## config.mk

```make
export PLATFORM = asap7
export DESIGN_NAME = parity_stream_merger
export DESIGN_NICKNAME = d
export VERILOG_FILES = /design/src/rtl/parity_merge_pkg.sv /design/src/rtl/merge_byte_fifo.sv /design/src/rtl/parity_stream_merger.sv
export SDC_FILE = /design/constraint.sdc
export NUM_CORES = 1
export LEC_CHECK = 0
export ABC_AREA = 1
export BUFFER_PORTS_ARGS = -buffer_cell BUFx2_ASAP7_75t_R
export CAP_MARGIN = 15
export CORE_MARGIN = 1
export CORE_UTILIZATION = 54
export CORNER = BC
export CTS_CLUSTER_SIZE = 40
export DETAILED_ROUTE_END_ITERATION = 7
export HOLD_SLACK_MARGIN = 12.0
export PLACE_DENSITY_LB_ADDON = 0.3
export SLEW_MARGIN = 20
export SYNTH_ARGS = -nofsm -noshare
export SYNTH_HDL_FRONTEND = slang
export SYNTH_SLANG_ARGS = --single-unit
```

## constraint.sdc

```tcl
# times in ps, capacitances in fF
create_clock -name a_clk -period 230 [get_ports a_clk]
set_clock_uncertainty 5 [all_clocks]
set_input_delay 23 -clock a_clk [delete_from_list [all_inputs] [get_ports a_clk]]
set_output_delay 23 -clock a_clk [all_outputs]
set_load 2 [all_outputs]
```

## src/rtl/parity_merge_pkg.sv

```systemverilog
// Shared types and helpers for the parity stream merger: arbiter states,
// source tags and a width-agnostic parity function.
package parity_merge_pkg;

    typedef enum logic [1:0] {
        IDLE       = 2'd0,
        GRANT_EVEN = 2'd1,
        GRANT_ODD  = 2'd2
    } arb_state_t;

    localparam logic SRC_EVEN = 1'b0;
    localparam logic SRC_ODD  = 1'b1;

    // Callers zero-extend their data, which leaves the XOR reduction unchanged.
    function automatic logic xor_parity(input logic [63:0] d);
        return ^d;
    endfunction

endpackage

```

## src/rtl/merge_byte_fifo.sv

```systemverilog
// Show-ahead synchronous FIFO with async active-high reset; set_last marks the
// most recently written entry as end of packet.
module merge_byte_fifo #(
    parameter int WIDTH = 9,
    parameter int DEPTH = 8
) (
    input  logic                     clk,
    input  logic                     rst,
    input  logic                     push,
    input  logic [WIDTH-1:0]         push_data,
    input  logic                     set_last,
    input  logic                     pop,
    output logic [WIDTH-1:0]         rd_data,
    output logic                     full,
    output logic                     empty,
    output logic [$clog2(DEPTH):0]   count
);
    localparam int PTR_W = $clog2(DEPTH);
    localparam int CNT_W = PTR_W + 1;

    logic [WIDTH-1:0] mem [DEPTH];
    logic [PTR_W-1:0] wr_ptr;
    logic [PTR_W-1:0] rd_ptr;
    logic [PTR_W-1:0] last_ptr;
    logic             do_push;
    logic             do_pop;

    assign full     = (count == CNT_W'(DEPTH));
    assign empty    = (count == '0);
    assign do_push  = push && !full;
    assign do_pop   = pop && !empty;
    assign last_ptr = wr_ptr - PTR_W'(1);
    assign rd_data  = mem[rd_ptr];

    // Pointers wrap naturally because DEPTH is a power of two.
    always_ff @(posedge clk or posedge rst) begin
        if (rst) begin
            wr_ptr <= '0;
            rd_ptr <= '0;
            count  <= '0;
        end else begin
            if (do_push) wr_ptr <= wr_ptr + PTR_W'(1);
            if (do_pop)  rd_ptr <= rd_ptr + PTR_W'(1);
            case ({do_push, do_pop})
                2'b10:   count <= count + CNT_W'(1);
                2'b01:   count <= count - CNT_W'(1);
                default: count <= count;
            endcase
        end
    end

    always_ff @(posedge clk) begin
        if (do_push) begin
            mem[wr_ptr] <= push_data;
        end else if (set_last && !empty) begin
            mem[last_ptr][WIDTH-1] <= 1'b1;
        end
    end

endmodule

```

## src/rtl/parity_stream_merger.sv

```systemverilog
// Merges the even- and odd-parity AXI-Stream byte outputs of the parity filter
// into one stream, packet-interleaved, tagged on tuser. Optional check: PARITY_MERGE_CHECK_EN.
import parity_merge_pkg::*;

module parity_stream_merger #(
    parameter int DATA_W     = 8,
    parameter int FIFO_DEPTH = 8,
    parameter int CNT_W      = 16
) (
    input  logic              a_clk,
    input  logic              axis_aresetn,
    input  logic              axis_s_tvalid_even,
    input  logic [DATA_W-1:0] axis_s_tdata_even,
    input  logic              axis_s_tlast_even,
    output logic              axis_s_tready_even,
    input  logic              axis_s_tvalid_odd,
    input  logic [DATA_W-1:0] axis_s_tdata_odd,
    input  logic              axis_s_tlast_odd,
    output logic              axis_s_tready_odd,
    output logic              axis_m_tvalid,
    output logic [DATA_W-1:0] axis_m_tdata,
    output logic              axis_m_tlast,
    output logic              axis_m_tuser,
    input  logic              axis_m_tready,
    output logic [CNT_W-1:0]  parity_err_cnt
);
    localparam int FW = DATA_W + 1;
    localparam int CW = $clog2(FIFO_DEPTH) + 1;

    function automatic arb_state_t grant_of(input logic src);
        return src ? GRANT_ODD : GRANT_EVEN;
    endfunction

    logic          rst;
    logic          even_acc, odd_acc, even_push, odd_push;
    logic          even_set_last, odd_set_last;
    logic          even_full, even_empty, odd_full, odd_empty;
    logic          even_pop, odd_pop;
    logic [CW-1:0] even_count, odd_count;
    logic [FW-1:0] even_rd, odd_rd, sel_data;
    arb_state_t    state;
    logic          last_grant, sel, avail, load;
    logic          popped_last, other_ready, sel_more;

    // Legacy port name; the reset is active-high.
    assign rst = axis_aresetn;

    assign axis_s_tready_even = !even_full;
    assign axis_s_tready_odd  = !odd_full;
    assign even_acc = axis_s_tvalid_even && axis_s_tready_even;
    assign odd_acc  = axis_s_tvalid_odd && axis_s_tready_odd;

`ifdef PARITY_MERGE_CHECK_EN
    function automatic logic [CNT_W-1:0] sat_add(input logic [CNT_W-1:0] a, input logic [1:0] b);
        logic [CNT_W:0] s;
        s = {1'b0, a} + (CNT_W+1)'(b);
        return s[CNT_W] ? '1 : s[CNT_W-1:0];
    endfunction

    logic       even_drop, odd_drop;
    logic [1:0] n_drop;

    assign even_drop     = even_acc && (xor_parity(64'(axis_s_tdata_even)) != 1'b0);
    assign odd_drop      = odd_acc && (xor_parity(64'(axis_s_tdata_odd)) != 1'b1);
    assign n_drop        = {1'b0, even_drop} + {1'b0, odd_drop};
    assign even_push     = even_acc && !even_drop;
    assign odd_push      = odd_acc && !odd_drop;
    // A dropped end-of-packet byte still closes the packet already buffered.
    assign even_set_last = even_drop && axis_s_tlast_even;
    assign odd_set_last  = odd_drop && axis_s_tlast_odd;

    always_ff @(posedge a_clk or posedge rst) begin
        if (rst) begin
            parity_err_cnt <= '0;
        end else if (n_drop != 2'd0) begin
            parity_err_cnt <= sat_add(parity_err_cnt, n_drop);
        end
    end
`else
    assign even_push      = even_acc;
    assign odd_push       = odd_acc;
    assign even_set_last  = 1'b0;
    assign odd_set_last   = 1'b0;
    assign parity_err_cnt = '0;
`endif

    merge_byte_fifo #(.WIDTH(FW), .DEPTH(FIFO_DEPTH)) u_even_fifo (
        .clk(a_clk), .rst(rst),
        .push(even_push), .push_data({axis_s_tlast_even, axis_s_tdata_even}),
        .set_last(even_set_last), .pop(even_pop), .rd_data(even_rd),
        .full(even_full), .empty(even_empty), .count(even_count)
    );

    merge_byte_fifo #(.WIDTH(FW), .DEPTH(FIFO_DEPTH)) u_odd_fifo (
        .clk(a_clk), .rst(rst),
        .push(odd_push), .push_data({axis_s_tlast_odd, axis_s_tdata_odd}),
        .set_last(odd_set_last), .pop(odd_pop), .rd_data(odd_rd),
        .full(odd_full), .empty(odd_empty), .count(odd_count)
    );

    // IDLE decides and pops in the same cycle; a granted side is held until its tlast.
    always_comb begin
        sel   = SRC_EVEN;
        avail = 1'b0;
        case (state)
            GRANT_EVEN: begin
                sel   = SRC_EVEN;
                avail = !even_empty;
            end
            GRANT_ODD: begin
                sel   = SRC_ODD;
                avail = !odd_empty;
            end
            default: begin
                avail = !even_empty || !odd_empty;
                if (!even_empty && !odd_empty) sel = !last_grant;
                else                           sel = even_empty ? SRC_ODD : SRC_EVEN;
            end
        endcase
    end

    assign load        = avail && (!axis_m_tvalid || axis_m_tready);
    assign sel_data    = sel ? odd_rd : even_rd;
    assign even_pop    = load && (sel == SRC_EVEN);
    assign odd_pop     = load && (sel == SRC_ODD);
    assign popped_last = sel_data[DATA_W];
    assign other_ready = sel ? !even_empty : !odd_empty;
    assign sel_more    = sel ? (odd_count > CW'(1)) : (even_count > CW'(1));

    always_ff @(posedge a_clk or posedge rst) begin
        if (rst) begin
            state      <= IDLE;
            last_grant <= SRC_ODD;
        end else if (load) begin
            if (popped_last) begin
                last_grant <= sel;
                if (other_ready)   state <= grant_of(!sel);
                else if (sel_more) state <= grant_of(sel);
                else               state <= IDLE;
            end else begin
                state <= grant_of(sel);
            end
        end
    end

    // ---- output register stage ----
    always_ff @(posedge a_clk or posedge rst) begin
        if (rst) begin
            axis_m_tvalid <= 1'b0;
            axis_m_tdata  <= '0;
            axis_m_tlast  <= 1'b0;
            axis_m_tuser  <= 1'b0;
        end else if (load) begin
            axis_m_tvalid <= 1'b1;
            axis_m_tdata  <= sel_data[DATA_W-1:0];
            axis_m_tlast  <= popped_last;
            axis_m_tuser  <= sel;
        end else if (axis_m_tready) begin
            axis_m_tvalid <= 1'b0;
        end
    end

endmodule

```

## asap7_excerpts/config.mk

```make
# Excerpt of asap7/config.mk
# A value set with ?= is a default, which the design's own settings replace.
export DONT_USE_CELLS          = *x1p*_ASAP7* *xp*_ASAP7*
export DONT_USE_CELLS          += SDF* ICG*
export IO_PLACER_H             ?= M4
export IO_PLACER_V             ?= M5
export MIN_ROUTING_LAYER       ?= M2
export MIN_CLK_ROUTING_LAYER   ?= M4
export MAX_ROUTING_LAYER       ?= M7
```

## asap7_excerpts/tech.lef

```lef
# Excerpt of asap7/lef/asap7_tech_1x_201209.lef
LAYER M2
  TYPE ROUTING ;
  DIRECTION HORIZONTAL ;
  WIDTH 0.018 ;
  PITCH 0.045 0.036 ;
END M2
LAYER M3
  TYPE ROUTING ;
  DIRECTION VERTICAL ;
  PITCH 0.036 ;
  WIDTH 0.018 ;
END M3
LAYER M4
  TYPE ROUTING ;
  DIRECTION HORIZONTAL ;
  PITCH 0.048 ;
  WIDTH 0.024 ;
END M4
LAYER M5
  TYPE ROUTING ;
  DIRECTION VERTICAL ;
  PITCH 0.048 ;
  WIDTH 0.024 ;
END M5
LAYER M6
  TYPE ROUTING ;
  DIRECTION HORIZONTAL ;
  PITCH 0.064 ;
  WIDTH 0.032 ;
END M6
LAYER M7
  TYPE ROUTING ;
  DIRECTION VERTICAL ;
  PITCH 0.064 ;
  WIDTH 0.032 ;
  TYPE ROUTING ;
  DIRECTION VERTICAL ;
END M7
# Excerpt of asap7/lef/asap7sc7p5t_28_R_1x_220121a.lef
SITE asap7sc7p5t
  CLASS CORE ;
  SIZE 0.054 BY 0.270 ;
END asap7sc7p5t
```

## asap7_excerpts/setRC.tcl

```tcl
# Excerpt of asap7/setRC.tcl
# Resistance in kohm and capacitance in fF, per um of wire. Final timing uses extracted values instead.
set_layer_rc -layer M2 -resistance 4.62311E-02 -capacitance 1.84542E-01
set_layer_rc -layer M3 -resistance 3.63251E-02 -capacitance 1.53955E-01
set_layer_rc -layer M4 -resistance 2.03083E-02 -capacitance 1.89434E-01
set_layer_rc -layer M5 -resistance 1.93005E-02 -capacitance 1.71593E-01
set_layer_rc -layer M6 -resistance 1.18619E-02 -capacitance 1.76146E-01
set_layer_rc -layer M7 -resistance 1.25311E-02 -capacitance 1.47030E-01
set_wire_rc -signal -resistance 3.23151E-02 -capacitance 1.73323E-01
set_wire_rc -clock -resistance 5.13971E-02 -capacitance 1.44549E-01
```

## asap7_excerpts/cells.lib

```liberty
/* An excerpt, not the whole library; the values are those that the flow read. It holds, for a
   selection of cell families, the type with the most instances after synthesis (run 1). Some cells
   of the worst setup path after layout (run 1) are included. Delay tables are given for some arcs
   of that path. Further tables are examples, with their first few index points only. All files have
   the units and conditions of the first. Other cells, attributes and tables are omitted. */
/* asap7/lib/NLDM/asap7sc7p5t_AO_RVT_FF_nldm_211120.lib.gz */
library (asap7sc7p5t_AO_RVT_FF_nldm_211120) {
  delay_model : table_lookup;
  capacitive_load_unit (1,ff);
  leakage_power_unit : "1pW";
  time_unit : "1ps";
  voltage_unit : "1V";
  nom_temperature : 0;
  nom_voltage : 0.77;
  operating_conditions (PVT_0P77V_0C) {
    process : 1;
    temperature : 0;
    voltage : 0.77;
  }
  lu_table_template (delay_template_7x7_x1) {
    variable_1 : input_net_transition;
    variable_2 : total_output_net_capacitance;
  }
  cell (AO21x1_ASAP7_75t_R) {
    area : 0.08748;
    leakage_power () {
      value : 82.0151;
    }
    pin (Y) {
      direction : output;
      function : "(A1 * A2) + (B)";
      max_capacitance : 46.08;
    }
    pin (A1) {
      direction : input;
      capacitance : 0.620008;
    }
    pin (A2) {
      direction : input;
      capacitance : 0.634173;
    }
    pin (B) {
      direction : input;
      capacitance : 0.634463;
    }
  }
  cell (AOI21x1_ASAP7_75t_R) {
    area : 0.11664;
    pin (Y) {
      direction : output;
      function : "(!A1 * !B) + (!A2 * !B)";
      max_capacitance : 23.04;
      timing () {
        related_pin : "A2";
        timing_sense : negative_unate;
        timing_type : combinational;
        cell_rise (delay_template_7x7_x1) {
          index_1 ("5, 10, 20, 40, 80, 160, 320");
          index_2 ("0.36, 0.72, 1.44, 2.88, 5.76, 11.52, 23.04");
          values ( \
            "6.61904, 7.57595, 9.43794, 13.1391, 20.4504, 35.0378, 64.2007", \
            "7.76555, 8.77546, 10.6628, 14.3608, 21.6687, 36.3202, 65.4578", \
            "9.39493, 10.5845, 12.7651, 16.7629, 24.143, 38.7732, 67.8957", \
            "11.7534, 13.1869, 15.8286, 20.4805, 28.7235, 43.594, 72.5818", \
            "15.2158, 17.0023, 20.3459, 26.1667, 36.0269, 52.7429, 82.5106", \
            "20.6427, 22.9044, 27.1395, 34.3163, 46.5634, 66.3428, 100.886", \
            "29.273, 32.1719, 37.6842, 47.0505, 62.379, 87.3435, 128.041" \
          );
        }
      }
    }
    pin (A1) {
      direction : input;
      capacitance : 1.23979;
    }
    pin (A2) {
      direction : input;
      capacitance : 1.08977;
    }
    pin (B) {
      direction : input;
      capacitance : 1.24162;
    }
  }
}
/* asap7/lib/NLDM/asap7sc7p5t_INVBUF_RVT_FF_nldm_220122.lib.gz */
library (asap7sc7p5t_INVBUF_RVT_FF_nldm_211120) {
  lu_table_template (delay_template_7x7_x1) {
    variable_1 : input_net_transition;
    variable_2 : total_output_net_capacitance;
  }
  cell (BUFx3_ASAP7_75t_R) {
    area : 0.08748;
    pin (Y) {
      direction : output;
      function : "A";
      max_capacitance : 92.16;
      timing () {
        related_pin : "A";
        timing_sense : positive_unate;
        timing_type : combinational;
        cell_rise (delay_template_7x7_x1) {
          index_1 ("5, 10, 20, 40, 80, 160, 320");
          index_2 ("1.44, 2.88, 5.76, 11.52, 23.04, 46.08, 92.16");
          values ( \
            "11.5991, 13.2707, 16.1685, 21.4832, 31.7658, 52.1587, 92.8633", \
            "13.1278, 14.7776, 17.6644, 22.9715, 33.2555, 53.6453, 94.3518", \
            "15.8255, 17.495, 20.3944, 25.6585, 35.9459, 56.3511, 97.0527", \
            "19.397, 21.1285, 24.0605, 29.4169, 39.6587, 60.0748, 100.767", \
            "24.01, 25.8579, 28.8689, 34.2457, 44.549, 64.9698, 105.804", \
            "29.7434, 31.8028, 35.0564, 40.4207, 50.6544, 71.1613, 111.883", \
            "36.184, 38.5544, 42.1955, 48.0169, 58.3653, 78.6883, 119.356" \
          );
        }
      }
    }
    pin (A) {
      direction : input;
      capacitance : 0.693513;
    }
  }
}
/* asap7/lib/NLDM/asap7sc7p5t_OA_RVT_FF_nldm_211120.lib.gz */
library (asap7sc7p5t_OA_RVT_FF_nldm_211120) {
  cell (OAI21x1_ASAP7_75t_R) {
    area : 0.11664;
    leakage_power () {
      value : 91.5746;
    }
    pin (Y) {
      direction : output;
      function : "(!A1 * !A2) + (!B)";
      max_capacitance : 46.08;
    }
    pin (A1) {
      direction : input;
      capacitance : 1.23921;
    }
    pin (A2) {
      direction : input;
      capacitance : 1.07892;
    }
    pin (B) {
      direction : input;
      capacitance : 1.37889;
    }
  }
}
/* asap7/lib/NLDM/asap7sc7p5t_SIMPLE_RVT_FF_nldm_211120.lib.gz */
library (asap7sc7p5t_SIMPLE_RVT_FF_nldm_250407) {
  cell (NAND2x1_ASAP7_75t_R) {
    area : 0.08748;
    cell_leakage_power : 73.0228;
    leakage_power () {
      value : 73.0228;
    }
    pin (Y) {
      direction : output;
      function : "(!A) + (!B)";
      max_capacitance : 46.08;
    }
    pin (A) {
      direction : input;
      capacitance : 1.07898;
    }
    pin (B) {
      direction : input;
      capacitance : 1.08055;
    }
  }
}
/* asap7/lib/NLDM/asap7sc7p5t_SEQ_RVT_FF_nldm_220123.lib */
library (asap7sc7p5t_SEQ_RVT_FF_nldm_220123) {
  power_lut_template (passive_power_template_7x1) {
    variable_1 : input_transition_time;
  }
  cell (DFFHQNx1_ASAP7_75t_R) {
    area : 0.2916;
    leakage_power () {
      value : 150.698;
    }
    pin (QN) {
      direction : output;
      function : "IQN";
      max_capacitance : 46.08;
    }
    pin (CLK) {
      direction : input;
      capacitance : 0.52201;
      internal_power () {
        when : "(!D * !QN)";
        fall_power (passive_power_template_7x1) {
          index_1 ("5, 10, 20");
          values ( \
            "0.729938, 0.724046, 0.718802" \
          );
        }
      }
    }
    pin (D) {
      direction : input;
      capacitance : 0.62135;
    }
    ff (IQN,IQNN) {
      clocked_on : "CLK";
      next_state : "!D";
    }
  }
}
```

==> Cells and area after synthesis (run 1), for the excerpt's cell types <==
{ "synth_cell_usage": {"columns": ["cell_type", "n", "area_um2"], "rows": [
  ["OAI21x1", 150, 17.496],
  ["NAND2x1", 148, 12.947],
  ["DFFHQNx1", 144, 41.990],
  ["AO21x1", 120, 10.498],
  ["AOI21x1", 45, 5.249],
  ["BUFx3", 24, 2.100],
  ["other types (22)", 345, 41.932],
  ["total", 976, 132.211]
]} }

==> Slew, load and delay along the final worst setup path (run 1) <==
Extracted parasitics: loads include the wires, and delays are computed at the effective capacitance, not at the whole load.
{ "layout_path_start": {"path_kind": "register -> register", "launch_clk_at_ps": 61.7} }
{ "layout_path_arcs": {"columns": ["cell_type", "arc", "edges", "input_wire_delay_ps", "in_slew_ps", "load_cap_fF", "cell_delay_ps"], "rows": [
  ["DFFASRHQNx1", "CLK to QN", "rise to fall", 0.0, 13.5, 1.81, 44.5],
  ["NAND2x1", "A to Y", "fall to rise", 0.1, 21.4, 3.42, 20.5],
  ["INVx1", "A to Y", "rise to fall", 0.4, 27.6, 2.25, 13.9],
  ["AOI21x1", "A2 to Y", "fall to rise", 0.2, 17.8, 2.63, 15.5],
  ["AOI21x1", "A2 to Y", "rise to fall", 0.2, 21.6, 1.38, 10.0],
  ["BUFx6f", "A to Y", "fall to fall", 0.1, 12.7, 15.44, 19.4],
  ["NOR2x2", "B to Y", "fall to rise", 2.2, 19.0, 8.63, 18.9],
  ["BUFx3", "A to Y", "rise to rise", 2.5, 36.5, 10.24, 27.0],
  ["OAI21x1", "B to Y", "rise to fall", 1.1, 25.5, 2.00, 13.9],
  ["NAND3x1", "B to Y", "fall to rise", 0.4, 17.4, 0.69, 13.0]
]} }
{ "layout_path_end": {"arrival_time_ps": 265.5, "t_required_ps": 271.9, "setup_slack_ps": 6.3} }

==> qor.yml, run 1 <==
timing:
  hold_viol_final: 0
  min_period_ps: 224
  finalSetupViolCount: 0
  post-route-period-util_pct: 97.2
  fin_tns_setup_ps: 0
  max_freq_mhz: 4470
  tightestPinTransition_ps: 76.8
  maxSlewViolCount: 0
  rsz0062_at_grt: "no"
  relSlewSlack_pct: 76.0
floorplanning:
  start_util_pct: 55.0
  row_count: 57
  dieArea_um2: 311
  die_height_um: 17.6
  die_w_um: 17.6
  core_area_um2: 240
  ioPinCount: 52
synth:
  synth_area_um2: 132
  ys_types: 28
  ys.flop_type: "DFFHQNx1"
  syn_area_per_cell_um2: 0.135
  synth_seq_cells: 178
  yosysSeqAreaShare_pct: 41.5
  yosysWarnings: 1
  synth_area_leaders: "DFFHQNx1 (32%), OAI21x1 (13%), NAND2x1 (9.8%)"
  synthDominantCellAreaShare_pct: 31.8
  syn_inst: 976
  synthArstFlopShare_pct: 19.1
  synth_top_area_cell: "DFFHQNx1"
place:
  place_inst: 1136
  placed_cell_area_um2: 139
  place_hpwl_um: 1600
  io_buffers: 35
  place.gp.congestion: 0.557
drt:
  wl_per_cell_um: 1.88
  drtIter0Drc: 132
  avgViaCountPerCell: 6.93
  drtAntennaViolNets: 0
  dr.pass1.iters: 3
  vias: 8770
  drc: 0
  drt-total-wl_um: 2380
final_layout:
  insertedDiodeCount: 0
  fin_cells: 1266
  layout_common_cells: "OAI21x1 (150), NAND2x1 (148), DFFHQNx1 (144), AO21x1 (120), BUFx2 (115)"
  fin_area_um2: 152
  final_common_cell: "OAI21x1"
  final_core_util_pct: 63.5
  syn2layout_area_growth_pct: 15.3
  num-fill-cells: 1265
  drive_gt1_share_pct: 25.3
  nets: 1162
grt:
  grt.total_usage_pct: 9.56
  overflow: 0
  grt_max_degree: 39
  grt_pass1_wl_um: 3820
  grt_pass1_vias: 8013
setup_path:
  crit_chain: "NAND2x1, INVx1, AOI21x1, AOI21x1, BUFx6f, NOR2x2, BUFx3, OAI21x1, NAND3x1"
  crit_family: "buffers and inverters"
  slowest_stage: "DFFASRHQNx1"
  critPathArrivalTime_ps: 266
  cp_max_fo: 10
  slowest_delay_ps: 45
  cpMostUsedCell: "AOI21x1"
  crit_path_end_kind: "flop"
  critical_path_buf_inv_count: 3
  start_kind: "flop"
  cp.required_ps: 272
  worstSetupPathType: "reg2reg"
hold_path:
  holdCritPathClass: "in2reg"
clock_network:
  htreeDepth: 4
  cts_root_buffer: "BUFx4"
  cts_tree: "done"
  cts_made_buffers: 17
  clkTransAtPathRegs_ps: 17
  cts.sinks: 178
  cts_buffer_depth: 2
  clkLatencyLatePin_ps: 63
power:
  power_per_cell_area_nw_per_um2: 49300
  power_leakage_nw: 87.3
  ir_drop_mv: 13.8
status:
  status: "completed"
flow_run:
  maxCapViolCount: 0
-- synthesized netlist by cell type, types with 5 or more instances --
| cell type | n |
|---|---|
| OAI21x1 | 150 |
| NAND2x1 | 148 |
| DFFHQNx1 | 144 |
| AO21x1 | 120 |
| NOR2x1 | 98 |
| BUFx2 | 61 |
| AOI21x1 | 45 |
| INVx1 | 37 |
| DFFASRHQNx1 | 34 |
| OA21x2 | 25 |
| BUFx3 | 24 |
| AND3x1 | 15 |
| XOR2x2 | 15 |
| NAND3x1 | 14 |
| NOR2x2 | 10 |
| NAND2x2 | 8 |
| AOI22x1 | 6 |
| BUFx6f | 5 |
-- power breakdown --
group | switching (mW) | internal (mW) | total (mW)
combinational | 2.01 | 1.68 | 3.69
sequential | 0.518 | 2.28 | 2.80
clock | 0.482 | 0.549 | 1.03
-- routing by layer --
layer  vias to the layer above  global-route usage, %  wire length [µm]
M6                           0                      0                 0
M4                          44                   1.76               193
M2                        4883                   22.8               960
M7                           -                      0                 0
M1                        3473                      -                 -
M3                         370                   19.9              1190
M5                           0                   2.02                41
-- path summary, 6_finish.rpt --
check	start	slack [ps]	cells past startpoint	end
setup / recovery	u_even_fifo.count[3]	6	9	axis_m_tdata[6]
hold / removal	axis_s_tdata_even[0]	16	6	u_even_fifo.mem[0][0]
setup reg to reg	u_even_fifo.count[3]	6	9	axis_m_tdata[6]
hold reg to reg	u_odd_fifo.mem[4][0]	30	1	u_odd_fifo.mem[4][0]
max in group asynchronous	axis_aresetn	164	7	last_grant
min in group asynchronous	axis_aresetn	25	7	state[0]
-- area by class of cell --
type	instances	area (µm²)	share of cell area, %
multi-input combinational	666	68.5	44.9
sequential	178	54.9	36.0
timing repair buffer	187	16.1	10.6
clock buffer	21	4.23	2.77
tap	114	3.32	2.18
tie	50	2.19	1.43
inverter	39	1.74	1.14
clock inverter	11	1.53	1.00
-- timing repair --
action                                 in CTS  in global routing
hold buffers                               79                  0
endpoints found under the hold margin     195                  0
setup endpoints to repair                   0                 37
setup buffers                               0                 19
gates resized for setup                     0                  4
-- cell families (layout without fill, tap and decap cells) --
logic type / count (synthesis) / count (layout) / share of synthesized area (%)
other: 2 / 50 / 0.0662
xor gates and xnor gates: 17 / 17 / 2.06
buffers and inverters: 130 / 258 / 6.90
AOI/OAI and AO/OA: 348 / 348 / 27.9
and+or+nand+nor: 301 / 301 / 21.6
DFF: 178 / 178 / 41.5
-- sequential cells by signal (all words and copies together) (netlist names) --
| register | flops |
|---|---|
| u_odd_fifo.count | 4 |
| u_even_fifo.wr_ptr | 3 |
| axis_m_tlast | 1 |
| u_odd_fifo.mem | 72 |
| u_even_fifo.count | 4 |
| u_odd_fifo.wr_ptr | 3 |
| axis_m_tuser | 1 |
| state | 2 |
| u_even_fifo.mem | 72 |
| u_odd_fifo.rd_ptr | 3 |
| axis_m_tdata | 8 |
| u_even_fifo.rd_ptr | 3 |
| axis_m_tvalid | 1 |
| last_grant | 1 |
-- tightest hold or removal path: cells and delay by family --
family	cells	cell delay (ps)
buffers and inverters	4	55
and+or+nand+nor	1	13
AOI/OAI and AO/OA	1	6
-- metrics by stage --
| stage | hold WS [ps] | power (mW) | setup slack (ps) |
|---|---|---|---|
| floorplan | 28.4 | 5.88 | 0.0401 |
| global placement | 29.2 | 6.34 | 8.49 |
| detailed placement | 29.5 | 6.38 | 4.20 |
| CTS | 14.5 | 7.45 | 1.46 |
| global route | 14.5 | 7.76 | 0.675 |
| finish | 16.4 | 7.52 | 6.34 |
Note: power is estimated with default switching activity, not from simulation.
==> inputs of run 2 (changes only) <==
Settings changed: CORE_MARGIN 1 to unset, CORE_UTILIZATION 54 to 50.
Clock period 230 ps to 180 ps, I/O delays scaled along.
==> run 2 against run 1 <==
The run now ends with setup timing unresolved; total power up 49%; die area increased by 7.1%; worst hold slack lost 3.4 ps; clock power up 30%; via count rose by 12%; sequential power is 29% higher; first-iteration DRC count is 27% lower; non-clock buffer count is 171 higher; largest cell class unchanged.
==> qor.yml, run 2 (synthesized netlist as in run 1, its figures left out) <==
status:
  status: "finished with violations"
  violations: "setup timing"
power:
  clkPwrFrac_pct: 12.0
  internal_power_mw: 6.78
  ir_drop_mv: 20.3
  power_mw: 11.2
  swShare_pct: 39.5
  p_seq_share_pct: 32.1
  power_per_cell_area_nw_per_um2: 60500
  pwr-share-comb_pct: 55.9
  switchingPower_mw: 4.42
  power_leakage_nw: 125
floorplanning:
  die_w_um: 18.3
  core_area_um2: 258
  die_height_um: 18.3
  row_count: 59
  dieArea_um2: 333
  ioPinCount: 52
  start_util_pct: 51.2
clock_network:
  htreeDepth: 4
  cts_buffer_depth: 2
  cts_root_buffer: "BUFx4"
  clkLatencyLatePin_ps: 67
  cts_made_buffers: 17
  cts.sinks: 178
  cts_tree: "done"
  clkTransAtPathRegs_ps: 15
timing:
  maxSlewViolCount: 0
  finalWorstSetupSlack_ps: -33.8
  post-route-period-util_pct: 119
  min_period_ps: 214
  fin_tns_setup_ps: -4507
  relSlewSlack_pct: 82.1
  max_freq_mhz: 4680
  rsz0062_at_grt: "yes"
  tightestPinTransition_ps: 57.2
  finalSetupViolCount: 178
  hold_viol_final: 0
place:
  place_inst: 1228
  place.gp.congestion: 0.555
  pre_cts_ws_ps: -28.0
  place_hpwl_um: 1800
  io_buffers: 35
setup_path:
  critPathArrivalTime_ps: 265
  crit_path_end_kind: "flop"
  r2r_cells: 10
  start_kind: "flop"
  worstSetupPathType: "reg2reg"
  cp.required_ps: 231
  cp_max_fo: 7
  reg2reg_slack_ps: -34
grt:
  m2_usage_pct: 26.7
  grt_use_m4_pct: 2.34
  grt.busiest_layer: "M2"
  grt.total_usage_pct: 11.0
  grt_util_m3_pct: 22.4
  overflow: 0
  grt_pass1_wl_um: 4780
  grt_max_degree: 25
  grt_pass1_vias: 9391
drt:
  dr.pass1.iters: 4
  wl_per_cell_um: 2.09
  vias: 9842
  avgViaCountPerCell: 6.83
  drt-total-wl_um: 3010
  drc: 0
  drtIter0Drc: 96
  drtAntennaViolNets: 0
hold_path:
  holdCritPathClass: "in2reg"
  hold_depth: 6
final_layout:
  seq_area_um2: 54.9
  num-fill-cells: 1150
  fin_cells: 1441
  reg.largest.list: "u_even_fifo.mem (72), u_odd_fifo.mem (72), axis_m_tdata (8)"
  syn2layout_area_growth_pct: 40.0
  layout_common_cells: "OAI21x1 (150), DFFHQNx1 (144), BUFx3 (134), AO21x1 (120), BUFx2 (113)"
  nets: 1333
  final_common_cell: "OAI21x1"
  insertedDiodeCount: 0
  drive_gt1_share_pct: 46.3
  multi_input_area_um2: 78.0
flow_run:
  maxCapViolCount: 0
==> run 2: critical path, cell delays in order (launching register included) <==
cell         delay (ps)
DFFASRHQNx1          54
INVx2                13
NOR2x2               11
NAND2x2              10
NAND2x2              13
NOR2x2               15
NAND2x2              18
NOR2x2               15
BUFx6f               19
NOR2x1               10
AO21x1               12
==> run 2: metrics by stage <==
step	util (%)	instance area (µm²)	hold WS [ps]
after floorplan	-	137	24.2
after global placement	57.4	148	29.2
after detailed placement	57.4	148	29.6
after CTS	70.4	182	12.0
after global routing	71.7	185	12.0
final	71.7	185	13.0
==> run 2: worst paths after layout <==
| check | start | end |
|---|---|---|
| max | u_odd_fifo.count[2] | u_odd_fifo.mem[7][5] |
| min in group asynchronous | axis_aresetn | axis_m_tlast |
| max in group asynchronous | axis_aresetn | last_grant |
| max reg2reg | u_odd_fifo.count[2] | u_odd_fifo.mem[7][5] |
| min reg2reg | u_odd_fifo.mem[4][0] | u_odd_fifo.mem[4][0] |
| min | axis_s_tlast_even | u_even_fifo.mem[6][8] |
==> run 2: area by class of cell <==
type / count / area share (%)
Sequential cell: 178 / 29.6
Clock inverter: 12 / 1.17
Inverter: 39 / 0.992
Timing Repair Buffer: 358 / 20.9
Multi-Input combinational cell: 666 / 42.1
Clock buffer: 20 / 2.16
Tap cell: 118 / 1.86
Tie cell: 50 / 1.18
==> run 2: per-layer routing <==
layer	wire (µm)	share of wire, %	vias up
M2	1130	37	5484
M3	1530	51	498
M5	45	1.5	0
M1	-	-	3812
M4	309	10	48
M7	0	0	-
M6	0	0	0
==> run 2: power by group through the flow <==
stage / logic (mW) / clock network, mW / registers [mW]
5_1_grt: 6.51 / 1.39 / 3.64
6_report: 6.26 / 1.34 / 3.60
3_5_place_dp: 5.18 / 0 / 3.59
3_3_place_gp: 5.13 / 0 / 3.58
2_1_floorplan: 4.09 / 0 / 3.57
4_1_cts: 6.11 / 1.34 / 3.55
==> run 2: what timing repair did <==
item,4_1_cts,5_1_grt
setup buffers,79,11
gates cloned,20,1
pin swaps,41,32
hold buffers,69,7
hold endpoints to repair,190,25
gates resized for setup,258,50
setup endpoints to repair,178,178
==> inputs of run 3 (changes only) <==
Clock period 180 ps to 250 ps, I/O delays scaled along.
==> run 3 against run 2 <==
The run now ends clean; total power decreased by 39%; final area decreased by 18%; sequential power decreased by 28%; combinational power decreased by 48%; register-to-register slack improved by 42 ps; clock-buffer cell count decreased by 3; first-iteration DRC count increased by 32%; critical endpoint is now u_even_fifo.mem[3][4]; largest power group unchanged.
==> qor.yml, run 3 (synthesized netlist as in run 1, its figures left out) <==
status:
  status: "completed"
final_layout:
  layout_common_cells: "OAI21x1 (150), NAND2x1 (148), DFFHQNx1 (144), AO21x1 (120), BUFx2 (119)"
  seq_area_um2: 54.9
  nets: 1142
  num-fill-cells: 1352
  drive_gt1_share_pct: 23.6
  final_common_cell: "OAI21x1"
  insertedDiodeCount: 0
  multi_input_area_um2: 68.1
  syn2layout_area_growth_pct: 14.9
  reg.largest.list: "u_even_fifo.mem (72), u_odd_fifo.mem (72), axis_m_tdata (8)"
setup_path:
  cp.required_ps: 300
  critPathArrivalTime_ps: 292
  crit_chain: "NAND2x2, NOR2x2, NAND2x2, NAND2x2, NOR2x2, NAND2x2, NOR2x2, BUFx3, NOR2x1, AO21x1"
  worstSetupPathType: "reg2reg"
  start_kind: "flop"
  slowest_delay_ps: 58
  cp_max_fo: 15
  crit_path_end_kind: "flop"
  cpMostUsedCell: "NAND2x2"
  slowest_stage: "DFFASRHQNx1"
power:
  ir_drop_mv: 16.5
  swShare_pct: 41.5
  internal_power_mw: 3.99
  switchingPower_mw: 2.83
  clkPwrFrac_pct: 14.8
  power_per_cell_area_nw_per_um2: 44900
  p_seq_share_pct: 37.8
  power_leakage_nw: 85.6
  pwr-share-comb_pct: 47.3
floorplanning:
  ioPinCount: 52
  start_util_pct: 51.2
  row_count: 59
  dieArea_um2: 333
  die_height_um: 18.3
  die_w_um: 18.3
  core_area_um2: 258
drt:
  wl_per_cell_um: 1.88
  wl_m2_um: 988
  avgViaCountPerCell: 6.78
  drtAntennaViolNets: 0
  drt-total-wl_um: 2350
  dr_wl_m4_um: 157
  dr.pass1.iters: 4
  vias: 8481
  drc: 0
  wl_m3_um: 1170
  drtIter0Drc: 127
grt:
  overflow: 0
  grt_pass1_vias: 7723
  grt_pass1_wl_um: 3810
  grt_max_degree: 39
  grt.total_usage_pct: 8.68
place:
  place.gp.congestion: 0.536
  io_buffers: 35
  place_hpwl_um: 1560
clock_network:
  cts_buffer_depth: 2
  clkTransAtPathRegs_ps: 17
  cts_made_buffers: 17
  cts_root_buffer: "BUFx4"
  clkLatencyLatePin_ps: 67
  cts_tree: "done"
  cts.sinks: 178
  ctsResizeCount: 0
  htreeDepth: 4
timing:
  tightestPinTransition_ps: 109
  fin_tns_setup_ps: 0
  relSlewSlack_pct: 66.1
  maxSlewViolCount: 0
  max_freq_mhz: 4130
  post-route-period-util_pct: 96.9
  finalSetupViolCount: 0
  min_period_ps: 242
  holdWs_ps: 13.8
  hold_viol_final: 0
  rsz0062_at_grt: "no"
flow_run:
  maxCapViolCount: 0
hold_path:
  holdCritPathClass: "in2async"
==> run 3: cell types whose count changed in the layout (fill, tap and decap cells not counted), sizes merged <==
cell / change
BUF: -194
CKINVDC: +7
INV: -4
==> run 3: cell type report <==
cell class,instances,share of cell area (%)
well taps,118,2.27
tie cells,50,1.44
multi-input cells,666,44.9
clock inverters,15,2.85
clock buffers,17,2.22
inverters,39,1.14
repair buffers,167,9.09
flip-flops and latches,178,36.1
==> run 3: path summary, 6_finish.rpt <==
kind                       slack (ps)                 start                    end  cells after the start
max                                 8  u_even_fifo.count[1]  u_even_fifo.mem[3][4]                     10
min                                14          axis_aresetn    u_odd_fifo.count[3]                      6
max reg2reg                         8  u_even_fifo.count[1]  u_even_fifo.mem[3][4]                     10
min reg2reg                        30  u_odd_fifo.mem[4][3]   u_odd_fifo.mem[4][3]                      1
max in group asynchronous         185          axis_aresetn             last_grant                      6
min in group a_clk                 14  axis_s_tdata_even[7]  u_even_fifo.mem[5][7]                      6
==> run 3: worst max-delay path: cells and delay by family, from the launching register on <==
family,cells,cell delay [ps]
DFF,1,58
and+or+nand+nor,8,128
buffers and inverters,1,23
AOI/OAI and AO/OA,1,12
==> run 3: per-layer routing <==
layer / vias to the layer above / share of wire (%) / global-route usage (%)
M7: - / 0 / 0
M6: 0 / 0 / 0
M5: 0 / 1.4 / 1.45
M4: 34 / 6.7 / 1.92
M3: 309 / 50 / 17.7
M2: 4705 / 42 / 21.2
M1: 3433 / - / -
==> run 3: stage by stage <==
step                      util, %  power, mW  cell area, µm²  setup WS, ps  instances
after floorplan                 -       5.41             134          16.2       1024
after global placement       53.0       5.74             137          16.1       1122
after detailed placement     53.0       5.77             137          13.4       1122
after CTS                    58.4       6.81             151          6.38       1238
after global routing         58.8       7.05             152          1.26       1250
final                        58.8       6.82             152          7.87       1250
==> run 3: power by group through the flow <==
stage | Clock [mW] | Sequential (mW) | Combinational, mW
after floorplan | 0 | 2.58 | 2.83
after global placement | 0 | 2.62 | 3.13
after detailed placement | 0 | 2.62 | 3.15
after CTS | 1.02 | 2.58 | 3.21
after global routing | 1.05 | 2.61 | 3.39
final | 1.01 | 2.58 | 3.23
==> run 3: what timing repair did <==
| action | in CTS | in global routing |
|---|---|---|
| hold buffers | 84 | 0 |
| setup endpoints to repair | 0 | 3 |
| setup buffers | 0 | 12 |
| hold endpoints to repair | 193 | 0 |
